--- config.mk ---
export PLATFORM = ihp-sg13g2
export DESIGN_NAME = instr_fetch_queue
export DESIGN_NICKNAME = d
export VERILOG_FILES = /design/src/rtl/instr_fetch_queue.sv
export SDC_FILE = /design/constraint.sdc
export NUM_CORES = 1
export LEC_CHECK = 0
export BUFFER_PORTS_ARGS = -buffer_cell sg13g2_buf_2
export CORE_ASPECT_RATIO = 0.7
export CORE_MARGIN = 20
export CORE_UTILIZATION = 40
export DETAILED_ROUTE_END_ITERATION = 6
export PLACE_DENSITY = 0.62
export SLEW_MARGIN = 15
export SYNTH_ARGS = -nofsm -noshare
export SYNTH_HDL_FRONTEND = slang
export SYNTH_SLANG_ARGS = --single-unit
--- constraint.sdc ---
create_clock -name clk_i -period 2.5 [get_ports clk_i]
set_input_delay 0.375 -clock clk_i [delete_from_list [all_inputs] [get_ports clk_i]]
set_output_delay 0.375 -clock clk_i [all_outputs]
set_load 0.005 [all_outputs]
--- src/rtl/instr_fetch_queue.sv ---
// Instruction fetch unit: owns the fetch PC, reads a combinational instruction memory
// and buffers {pc, instr} pairs in a small FIFO drained by decode via valid/ready.
module instr_fetch_queue #(
  parameter int unsigned DEPTH    = 4,
  parameter logic [31:0] RESET_PC = 32'h0
) (
  input  logic                       clk_i,
  input  logic                       rst_i,
  output logic [31:0]                imem_addr_o,
  input  logic [31:0]                imem_instr_i,
  output logic                       instr_valid_o,
  input  logic                       instr_ready_i,
  output logic [31:0]                instr_o,
  output logic [31:0]                pc_o,
  input  logic                       redirect_i,
  input  logic [31:0]                redirect_pc_i,
  output logic [$clog2(DEPTH):0]     count_o
);

  localparam int unsigned PtrW = $clog2(DEPTH);
  localparam int unsigned CntW = PtrW + 1;

  logic [31:0]     fetch_pc_q, fetch_pc_d;
  logic [PtrW-1:0] rd_ptr_q, rd_ptr_d;
  logic [PtrW-1:0] wr_ptr_q, wr_ptr_d;
  logic [CntW-1:0] count_q, count_d;
  logic [31:0]     instr_mem_q [DEPTH];
  logic [31:0]     pc_mem_q    [DEPTH];

  logic pop;
  logic enq;

  assign instr_valid_o = (count_q != '0);
  assign pop           = instr_valid_o & instr_ready_i;
  // A full FIFO still accepts a word when the head leaves in the same cycle.
  assign enq           = ~redirect_i & ((count_q < CntW'(DEPTH)) | pop);

  always_comb begin
    fetch_pc_d = fetch_pc_q;
    rd_ptr_d   = rd_ptr_q;
    wr_ptr_d   = wr_ptr_q;
    count_d    = count_q;
    if (redirect_i) begin
      // Flush wins over any same-cycle pop; low address bits are dropped.
      fetch_pc_d = redirect_pc_i & 32'hFFFF_FFFC;
      rd_ptr_d   = '0;
      wr_ptr_d   = '0;
      count_d    = '0;
    end else begin
      if (enq) begin
        fetch_pc_d = fetch_pc_q + 32'd4;
        wr_ptr_d   = wr_ptr_q + PtrW'(1);
      end
      if (pop) begin
        rd_ptr_d = rd_ptr_q + PtrW'(1);
      end
      count_d = count_q + CntW'(enq) - CntW'(pop);
    end
  end

  always_ff @(posedge clk_i) begin
    if (rst_i) begin
      fetch_pc_q <= RESET_PC;
      rd_ptr_q   <= '0;
      wr_ptr_q   <= '0;
      count_q    <= '0;
    end else begin
      fetch_pc_q <= fetch_pc_d;
      rd_ptr_q   <= rd_ptr_d;
      wr_ptr_q   <= wr_ptr_d;
      count_q    <= count_d;
    end
  end

  // Storage needs no reset: count gates every read.
  always_ff @(posedge clk_i) begin
    if (!rst_i && enq) begin
      instr_mem_q[wr_ptr_q] <= imem_instr_i;
      pc_mem_q[wr_ptr_q]    <= fetch_pc_q;
    end
  end

  assign imem_addr_o = fetch_pc_q;
  assign instr_o     = instr_valid_o ? instr_mem_q[rd_ptr_q] : 32'h0;
  assign pc_o        = instr_valid_o ? pc_mem_q[rd_ptr_q] : 32'h0;
  assign count_o     = count_q;

endmodule

==> qor.txt, run 1 <==
Post-CTS repair timing setup buffer count - 0
Count of final max-slew check failures - 0
Port-buffer cells - 161
Worst Max-Slew Pin Slew - 454 ps
Clock latency on the worst-skew pair - 260 ps
Data required time at the worst endpoint - 2120 ps
TAP cells - 0
Part of the Yosys area used for sequential elements - 56.7%
Root buffer cell - buf_16
Share of the clock period used by the worst path - 77.2%
Power Total - 12.5 mW
Total negative slack for setup checks - 0 ps
Worst-case headroom to the max-slew limit - 81.9%
RSZ-0062 raised after global routing - false
Status - finished, final reports clean
Max incr delay on CP - 380 ps
Kind of start point of the critical path - flop
Final setup violation count - 0
Cells resized by post-CTS repair - 0
Fill cell count - 3,262
Row count - 54
Worst setup margin - 569 ps
Via-per-instance ratio - 5.60
Max-fanout violation count - 0
Category of the critical setup timing path - flop to primary output
Netlist area before placement - 0.0248 sq mm
Layout cell share with drive strength beyond 1 - 16.8%
Number of distinct library cells after synthesis - 39
Data arrival time of the critical path - 1560 ps
Number of levels the H-tree was split into - 3
Max stage delay cell, worst path - dfrbpq_1
Multi-input logic area - 0.00939 sq mm
Routability congestion estimate - 0.491
Number of hold violations in the final report - 0
Dpl ws - 548 ps
Maximum net fanout on the critical path - 7
Max-cap viol count - 0
Total length of routed wires - 45,700 microns
Highest attainable clock frequency - 518 MHz
Antenna violations before repair - 0
Maximum resistive drop on vdd - 5.85 mV
Worst-case clock skew - 4.89 ps
Post-synth top flop - dfrbpq_1
Filler-free cell count of the finished design - 1,477
Clock-pin slew of the registers on the worst-case setup and hold paths - 20 ps
Syn-to-layout area delta - 21.6%
Number of buffers and inverters on the critical path - 2
First-pass GRT wire length - 69,500 microns
I/O pin total - 168
Area of the die - 0.0838 sq mm
Total number of vias - 8,265
Min cycle time layout - 1930 ps
Global route overflow - 0
Leakage power summed over all cells - 2120 nW
Initial drt markers - 261
Cell count after placement - 1,427
Average cell area after synthesis - 25.5 sq um
Post-CTS Hold Buffers - 0
Sequence of cells on the critical path - buf_1, mux4_1, and2_1, buf_2
Count of unresolved DRC violations after routing - 0
Wire per inst - 31.0 microns
Classification of the worst-slack hold path - flop to flop
Pre-Repair DR Iteration Count - 4
Post-DP HPWL - 35,200 microns
Final net count - 1,542
Number of clock buffers inserted by TritonCTS - 45
Maximum number of pins on one net before global-route repair - 9
Initial standard-cell utilization of the core - 40.9%
Worst hold stages - 2
Cell family with most CP delay - buffers and inverters
Num Clock Sinks - 287
Worst r2r path cells - 7
Number of cells produced by synthesis - 974
Logic depth of the worst setup path including buffers - 4
Yosys warning total - 1
Via count of the first global-routing pass - 9,295
Core occupancy in the finished layout - 49.7%
Die Y - 248 microns
Number of antenna-violating nets in the routed design - 0
Total routing usage reported by global routing - 7.13%
Flip-flop and latch count after synthesis - 287
Placeable core region - 0.0606 sq mm
Power per cell area - 413 mW/mm^2
Clock Path Buffers - 3
Final antenna diode count - 0
Sequential cell area - 0.0141 sq mm
Die outline width - 338 microns
TritonCTS clock tree - built
Crit. End Element - primary output
-- metal layers --
layer / track usage, % / routed length, microns
Metal5: 0 / 0
Metal4: 0 / 205
Metal3: 12.4 / 21400
Metal2: 16.5 / 24200
-- worst register-to-register path, stage delays in order, from the launching register on --
cell and delay [ps]:
dfrbpq_1 220, nand2b_2 90, buf_1 190, nand3_1 440
buf_1 180, nor4_1 180, xnor2_1 140, a21oi_1 80
-- cells by family (layout without fill, tap and decap cells) --
family	count (synthesis)	after routing	synth area share (%)
buffers and inverters	113	327	5.38
XOR/XNOR	27	27	1.58
flip-flops	287	287	56.7
other	2	291	0.0585
multiplexers	302	302	27.1
AND/OR/NAND/NOR	181	181	6.85
AO/OA/AOI/OAI	62	62	2.33
-- sequential cells by signal, summed over array words and instances (netlist names), named ones only --
name	cells
instr_mem_q	128
rd_ptr_q	2
pc_mem_q	120
wr_ptr_q	2
count_o	3
imem_addr_o	30
-- synth_stat cells, types with 4 or more instances --
library cell,count,area [sq um]
buf_1,40,290
and2_1,71,644
xor2_1,8,116
dfrbpq_1,287,14100
buf_2,37,336
nor3_1,7,63.5
buf_16,4,181
inv_1,11,59.9
nor2_1,14,102
xnor2_1,19,276
nand3_1,10,90.7
nand4_1,9,98.0
mux4_1,62,2360
and4_1,4,58.1
mux2_2,4,79.8
a21oi_1,22,200
nor4_1,9,98.0
o21ai_1,37,336
or2_1,4,36.3
buf_8,18,425
mux2_1,236,4280
nand2_1,30,218
-- cell usage in the layout (no fill, tap or decap), types with 10 or more instances in the layout --
cell type,n
dfrbpq_1,287
tiehi,287
mux2_1,236
buf_2,177
buf_1,84
and2_1,71
mux4_1,62
buf_16,49
o21ai_1,37
nand2_1,30
a21oi_1,22
xnor2_1,19
nor2_1,14
inv_1,12
nand3_1,10
-- worst paths after layout --
kind	endpoint	start	slack, ps
worst min register to register	pc_mem_q[3][19]	pc_mem_q[3][19]	280
worst min-delay path	pc_mem_q[3][19]	pc_mem_q[3][19]	280
worst max-delay path	pc_o[8]	flop	570
worst max register to register	imem_addr_o[25]	count_o[2]	860
-- cell type report --
class	count	share of cell area, %
tie cells	291	7.00
flip-flops and latches	287	46.6
multi-input cells	572	31.1
clock buffers	49	7.37
clock inverters	1	0.0180
inverters	11	0.199
repair buffers	266	7.65
-- per-stage QoR --
step	cell area [sq um]	hold WS (ps)
after global routing	30200	262
after CTS	30200	255
after global placement	27900	277
final	30200	285
after detailed placement	27900	278
after floorplan	26900	262
-- report_power, final --
| part | internal (mW) | total (mW) | switching (mW) |
|---|---|---|---|
| Clock | 2.85 | 4.24 | 1.39 |
| Combinational | 0.592 | 0.936 | 0.344 |
| Sequential | 7.05 | 7.28 | 0.235 |
| Total | 10.5 | 12.5 | 1.97 |
No activity file was read; power rests on OpenSTA's default activity.
==> inputs of run 2 (changes only) <==
Settings changed: ABC_AREA from default to 1, PLACE_DENSITY 0.62 to 0.64.
Clock period 2.5 ns to 1.6 ns, I/O delays scaled along.
==> run 2 against run 1 <==
  * The run now ends with negative setup slack unresolved
  * Via count increased by 51%
  * Global-route usage increased by 1.3 points
  * Setup slack got worse by 1200 ps
  * Combinational power increased by 43%
  * First-iteration DRC count increased by 110%
  * Clock power increased by 58%
  * Area after synthesis increased by 0.74%
  * Cell area increased by 8.4%
  * Die area increased by 0.63%
  * Clock-buffer cell count unchanged
==> qor.txt, run 2 <==
Worst hold-check slack - 146 ps
Clock latency on the worst-skew pair - 270 ps
Cell type contributing the most total cell area after synthesis - dfrbpq_1
RSZ-0062 raised after global routing - true
Placeable core region - 0.0609 sq mm
Total number of vias - 12,500
Share of the clock period used by the worst path - 141%
Wire per inst - 24.1 microns
Leakage power summed over all cells - 1950 nW
Clock-pin slew of the registers on the worst-case setup and hold paths - 30 ps
Count of final max-slew check failures - 0
Fraction of synthesized cell area taken by the top area cell type - 56.3%
Max-fanout violation count - 0
Initial standard-cell utilization of the core - 41.0%
Number of flip-flops under the largest register name - 128
Data arrival time of the critical path - 2380 ps
Number of clock buffers inserted by TritonCTS - 45
Number of distinct library cells after synthesis - 22
Register with the highest flop count - instr_mem_q
Worst-case clock skew - 4.15 ps
Data required time at the worst endpoint - 1730 ps
Core occupancy in the finished layout - 53.6%
Syn-to-layout area delta - 30.8%
Netlist area before placement - 0.0250 sq mm
Area of the die - 0.0844 sq mm
Max-cap viol count - 0
Global route overflow - 0
TAP cells - 0
Final setup violation count - 18
Num Clock Sinks - 287
Crit. End Element - flop
Final antenna diode count - 0
Most frequent cells after synthesis - o21ai_1, dfrbpq_1, nand2_1, a21oi_1, inv_1
Fill cell count - 3,429
Status - finished with violations
Dpl ws - -405 ps
Failing checks - negative setup slack
Maximum number of pins on one net before global-route repair - 9
Die Y - 249 microns
Power per cell area - 578 mW/mm^2
Part of the Yosys area used for sequential elements - 56.3%
Total length of routed wires - 55,500 microns
Worst setup margin - -650 ps
Classification of the worst-slack hold path - primary input to flop
Routability congestion estimate - 0.559
Via-per-instance ratio - 5.43
First-pass GRT wire length - 85,100 microns
Library cell with the highest instance count after synthesis - o21ai_1
Die outline width - 339 microns
Count of unresolved DRC violations after routing - 0
Worst Max-Slew Pin Slew - 251 ps
Via count of the first global-routing pass - 12,900
Maximum net fanout on the critical path - 2
Worst-case headroom to the max-slew limit - 90.0%
Layout cell share with drive strength beyond 1 - 14.7%
Antenna violations before repair - 0
Highest attainable clock frequency - 444 MHz
I/O pin total - 168
Most frequent standard cell in the layout excluding fill and tap cells - o21ai_1
Flip-flop and latch count after synthesis - 287
Number of antenna-violating nets in the routed design - 0
Number of levels the H-tree was split into - 3
TritonCTS clock tree - built
Total routing usage reported by global routing - 8.41%
Post-DP HPWL - 41,600 microns
Root buffer cell - buf_16
Number of cells produced by synthesis - 1,614
Post-CTS Hold Buffers - 0
Final net count - 2,365
Filler-free cell count of the finished design - 2,300
Initial drt markers - 540
Kind of start point of the critical path - flop
Average cell area after synthesis - 15.5 sq um
Category of the critical setup timing path - flop to flop
Most used cells in the layout excluding fill and tap cells - o21ai_1, tiehi, dfrbpq_1, nand2_1, buf_2
Row count - 54
Min cycle time layout - 2250 ps
Ranking of synthesized cells by area - dfrbpq_1, o21ai_1, nand2_1, a21oi_1, nand2b_1
Pre-Repair DR Iteration Count - 5
Yosys warning total - 1
Post-synth top flop - dfrbpq_1
Port-buffer cells - 161
Number of hold violations in the final report - 0
Maximum resistive drop on vdd - 11.5 mV
Clock Path Buffers - 3
Cell count after placement - 2,189
## run 2: cell count changes after synthesis, sizes merged, moves of 72 or more
cell,previous run,this run
nand2b,4,132
a21oi,23,145
inv,11,141
nand3,10,83
o21ai,37,324
mux2,240,0
and2,73,1
nand2,30,287
## run 2: timing repair
| action | CTS | global route |
|---|---|---|
| endpoints found under the setup margin | 75 | 87 |
| pin swaps | 4 | 10 |
| resized for setup | 32 | 54 |
| gates cloned | 0 | 0 |
| setup buffers | 68 | 38 |
## run 2: layout make-up
cell class	instances	area (sq um)	share of cell area, %
clock buffers	49	2220	6.80
clock inverters	1	5.44	0.0167
inverters	141	780	2.39
multi-input cells	1062	9360	28.6
flip-flops and latches	287	14100	43.0
tie cells	291	2110	6.46
repair buffers	469	4140	12.7
## run 2: critical path, cell delays in order, from the launching register on
cell and delay (ps):
dfrbpq_2 190, nand2_2 70, nor3_2 90, nand4_1 250, buf_1 130, buf_1 70, buf_1 70, buf_1 70
buf_1 80, buf_1 70, buf_1 70, buf_1 70, buf_1 70, buf_1 80, buf_1 80, buf_1 70
buf_1 80, buf_1 70, buf_1 70, buf_1 70, buf_1 80, nand2_1 40, nand3_1 110, o21ai_1 60
## run 2: cells by family after synthesis
logic type	count (synthesis)	share of synthesized area, %
flip-flops	287	56.3
XOR/XNOR	5	0.290
buffers and inverters	263	6.62
AO/OA/AOI/OAI	500	18.4
other	2	0.0581
AND/OR/NAND/NOR	557	18.4
## run 2: path summary, 6_finish.rpt
kind / slack (ps) / startpoint / depth (start not counted) / to
min reg2reg: 280 / pc_mem_q[1][3] / 2 / pc_mem_q[1][3]
max: -650 / imem_addr_o[3] / 23 / imem_addr_o[9]
max reg2reg: -650 / imem_addr_o[3] / 23 / imem_addr_o[9]
min: 150 / rst_i / 2 / imem_addr_o[18]
## run 2: stage by stage
| step | TNS [ps] | instance area, sq um | power [mW] |
|---|---|---|---|
| after floorplan | -3070 | 27100 | 11.7 |
| after global placement | -2770 | 29700 | 12.2 |
| after detailed placement | -3470 | 29700 | 12.2 |
| after CTS | -5040 | 32500 | 18.9 |
| after global routing | -9910 | 32700 | 19.5 |
| final | -7570 | 32700 | 18.9 |
## run 2: routing by layer
layer   wire, microns  up-vias  track usage (%)  share of wire, %
Metal1              -     6647                -                 -
Metal2          26900     5587             18.9                48
Metal3          27000      250             15.1                49
Metal5             14        -                0             0.025
Metal4           1520        2          0.00510               2.7
## run 2: power breakdown
group          internal, mW  switching (mW)
sequential             10.6           0.230
combinational         0.603           0.740
clock                  4.46            2.22
==> inputs of run 3 (changes only) <==
Settings changed: CORE_UTILIZATION 40 to 53, PLACE_DENSITY 0.64 to 0.81.
==> run 3 against run 2 <==
  * The flow still finishes with violations (negative setup slack)
  * Die area fell by 21%
  * Via count rose by 1.3%
  * Setup slack improved by 99 ps
  * Global-route usage rose by 2.1 points
  * Sequential share of layout area rose by 0.30 points
  * Worst hold slack got worse by 53 ps
==> qor.txt, run 3 (same netlist as run 2, synthesis figures left out) <==
Status - finished with violations
Failing checks - negative setup slack
Worst-case headroom to the max-slew limit - 91.6%
Most frequent standard cell in the layout excluding fill and tap cells - o21ai_1
Internal Pwr Total - 15.3 mW
Fraction of power consumed by combinational cells - 7.5%
Initial drt markers - 543
Data required time at the worst endpoint - 1780 ps
Sequential cell fraction of total power - 59.1%
Syn-to-layout area delta - 29.9%
Busiest layer in global routing - Metal2
Category of the critical setup timing path - flop to flop
Clock-pin slew of the registers on the worst-case setup and hold paths - 30 ps
Final setup violation count - 18
Clock latency on the worst-skew pair - 310 ps
Number of antenna-violating nets in the routed design - 0
Final net count - 2,345
Data arrival time of the critical path - 2330 ps
Number of flip-flops under the largest register name - 128
Sequence of cells on the critical path - nand2_2, nor3_2, nand4_1, nor3_2, buf_1, buf_8, buf_1, buf_1, buf_1, buf_1, buf_1, buf_1, buf_1, buf_1, buf_1, buf_1, buf_1, buf_1, inv_1, nand2_1, nand3b_1, a21oi_1
Total routing usage reported by global routing - 10.5%
Core occupancy in the finished layout - 70.5%
Metal4 usage - 0.237%
Total number of vias - 12,600
Maximum net fanout on the critical path - 2
Clock Path Buffers - 3
Root buffer cell - buf_8
Count of unresolved DRC violations after routing - 0
Max incr delay on CP - 200 ps
Placeable core region - 0.0460 sq mm
Highest attainable clock frequency - 465 MHz
I/O pin total - 168
Grt Metal3 use - 17.9%
Antenna violations before repair - 0
Count of final max-slew check failures - 0
Row count - 47
Post-DP HPWL - 40,700 microns
Worst hold-check slack - 92.8 ps
Max-fanout violation count - 0
Num Clock Sinks - 287
Multi-input logic area - 0.00941 sq mm
Pre-Repair DR Iteration Count - 5
Crit. End Element - flop
Initial standard-cell utilization of the core - 54.3%
P_sw - 3.12 mW
Number of buffers and inverters on the critical path - 15
Power Total - 18.4 mW
Layout cell share with drive strength beyond 1 - 15.3%
Via-per-instance ratio - 5.55
Total length of routed wires - 54,500 microns
Kind of start point of the critical path - flop
Share of the clock period used by the worst path - 134%
Most used cells in the layout excluding fill and tap cells - o21ai_1, tiehi, dfrbpq_1, nand2_1, buf_2
Maximum resistive drop on vdd - 18.7 mV
Cell family with most CP delay - buffers and inverters
Number of clock buffers inserted by TritonCTS - 45
Port-buffer cells - 161
Cell seen most often among critical-path stages - buf_1
Routability congestion estimate - 0.575
Wire per inst - 23.9 microns
Max-cap viol count - 0
Worst setup margin - -552 ps
Min cycle time layout - 2150 ps
Number of hold violations in the final report - 0
Die Y - 222 microns
Max stage delay cell, worst path - dfrbpq_2
Post-CTS Hold Buffers - 0
Via count of the first global-routing pass - 12,900
Area of the die - 0.0664 sq mm
Leakage power summed over all cells - 1070 nW
Worst hold stages - 2
Power per cell area - 567 mW/mm^2
Worst-case clock skew - 14.2 ps
Final antenna diode count - 0
Die outline width - 300 microns
Number of levels the H-tree was split into - 3
Classification of the worst-slack hold path - primary input to flop
TritonCTS clock tree - built
Worst Max-Slew Pin Slew - 211 ps
Logic depth of the worst setup path including buffers - 22
First-pass GRT wire length - 84,000 microns
Maximum number of pins on one net before global-route repair - 9
Fill cell count - 2,084
RSZ-0062 raised after global routing - true
Global route overflow - 0
Switching share of power - 17.0%
Global-route track usage on Metal2 - 24.7%
Register with the highest flop count - instr_mem_q
Sequential cell area - 0.0141 sq mm
Share of total power in the clock network - 33.4%
Worst r2r path cells - 22
TAP cells - 0
[run 3: cell count changes in the layout (fill, tap and decap cells not counted), moves of 2 or more]
cell,before,now
a21oi_2,12,21
buf_16,50,40
buf_4,21,34
a21oi_1,133,124
nand2_2,5,7
buf_2,221,207
buf_8,9,20
buf_1,217,197
nand2_1,282,280
[run 3: layout make-up]
| cell class | instances | area share, % |
|---|---|---|
| Clock buffer | 49 | 6.24 |
| Sequential cell | 287 | 43.3 |
| Clock inverter | 1 | 0.0168 |
| Timing Repair Buffer | 449 | 12.5 |
| Inverter | 141 | 2.39 |
| Multi-Input combinational cell | 1062 | 29.0 |
| Tie cell | 291 | 6.51 |
[run 3: power by group through the flow]
stage               clock (mW)  combinational, mW  sequential (mW)
floorplan                    0              0.859             10.9
global placement             0               1.24             10.9
detailed placement           0               1.29             10.9
CTS                       6.17               1.33             10.9
global route              6.44               1.54             10.9
finish                    6.15               1.37             10.9
[run 3: final timing paths]
path	end	start	slack, ps
worst max-delay path	imem_addr_o[11]	imem_addr_o[2]	-550
worst max register to register	imem_addr_o[11]	imem_addr_o[2]	-550
worst min register to register	instr_mem_q[1][13]	instr_mem_q[1][13]	280
worst min-delay path	imem_addr_o[19]	rst_i	90
[run 3: worst reg2reg max path, stage by stage (launching register included)]
cell and delay [ps]:
dfrbpq_2 200, nand2_2 60, nor3_2 110, nand4_1 160, nor3_2 140, buf_1 120
buf_8 80, buf_1 60, buf_1 70, buf_1 70, buf_1 70, buf_1 60
buf_1 60, buf_1 80, buf_1 80, buf_1 80, buf_1 80, buf_1 60
buf_1 60, inv_1 40, nand2_1 40, nand3b_1 130, a21oi_1 100
[run 3: stage by stage]
stage | std cells | TNS [ps] | setup slack (ps) | area (sq um)
after floorplan | 1903 | -3070 | -435 | 27100
after global placement | 2190 | -2950 | -371 | 29700
after detailed placement | 2192 | -4410 | -452 | 29700
after CTS | 2287 | -4730 | -398 | 32200
after global routing | 2280 | -8560 | -674 | 32500
final | 2280 | -6380 | -552 | 32500
[run 3: timing repair]
item,4_1_cts,5_1_grt
resized for setup,42,66
endpoints found under the setup margin,76,80
pin swaps,5,15
setup buffers,46,14
[run 3: layer usage]
metal | part of all wire [%] | up-vias | wire [microns]
Metal1 | - | 6605 | -
Metal2 | 51 | 5741 | 27800
Metal3 | 46 | 292 | 25100
Metal4 | 2.7 | 10 | 1460
Metal5 | 0.094 | - | 51
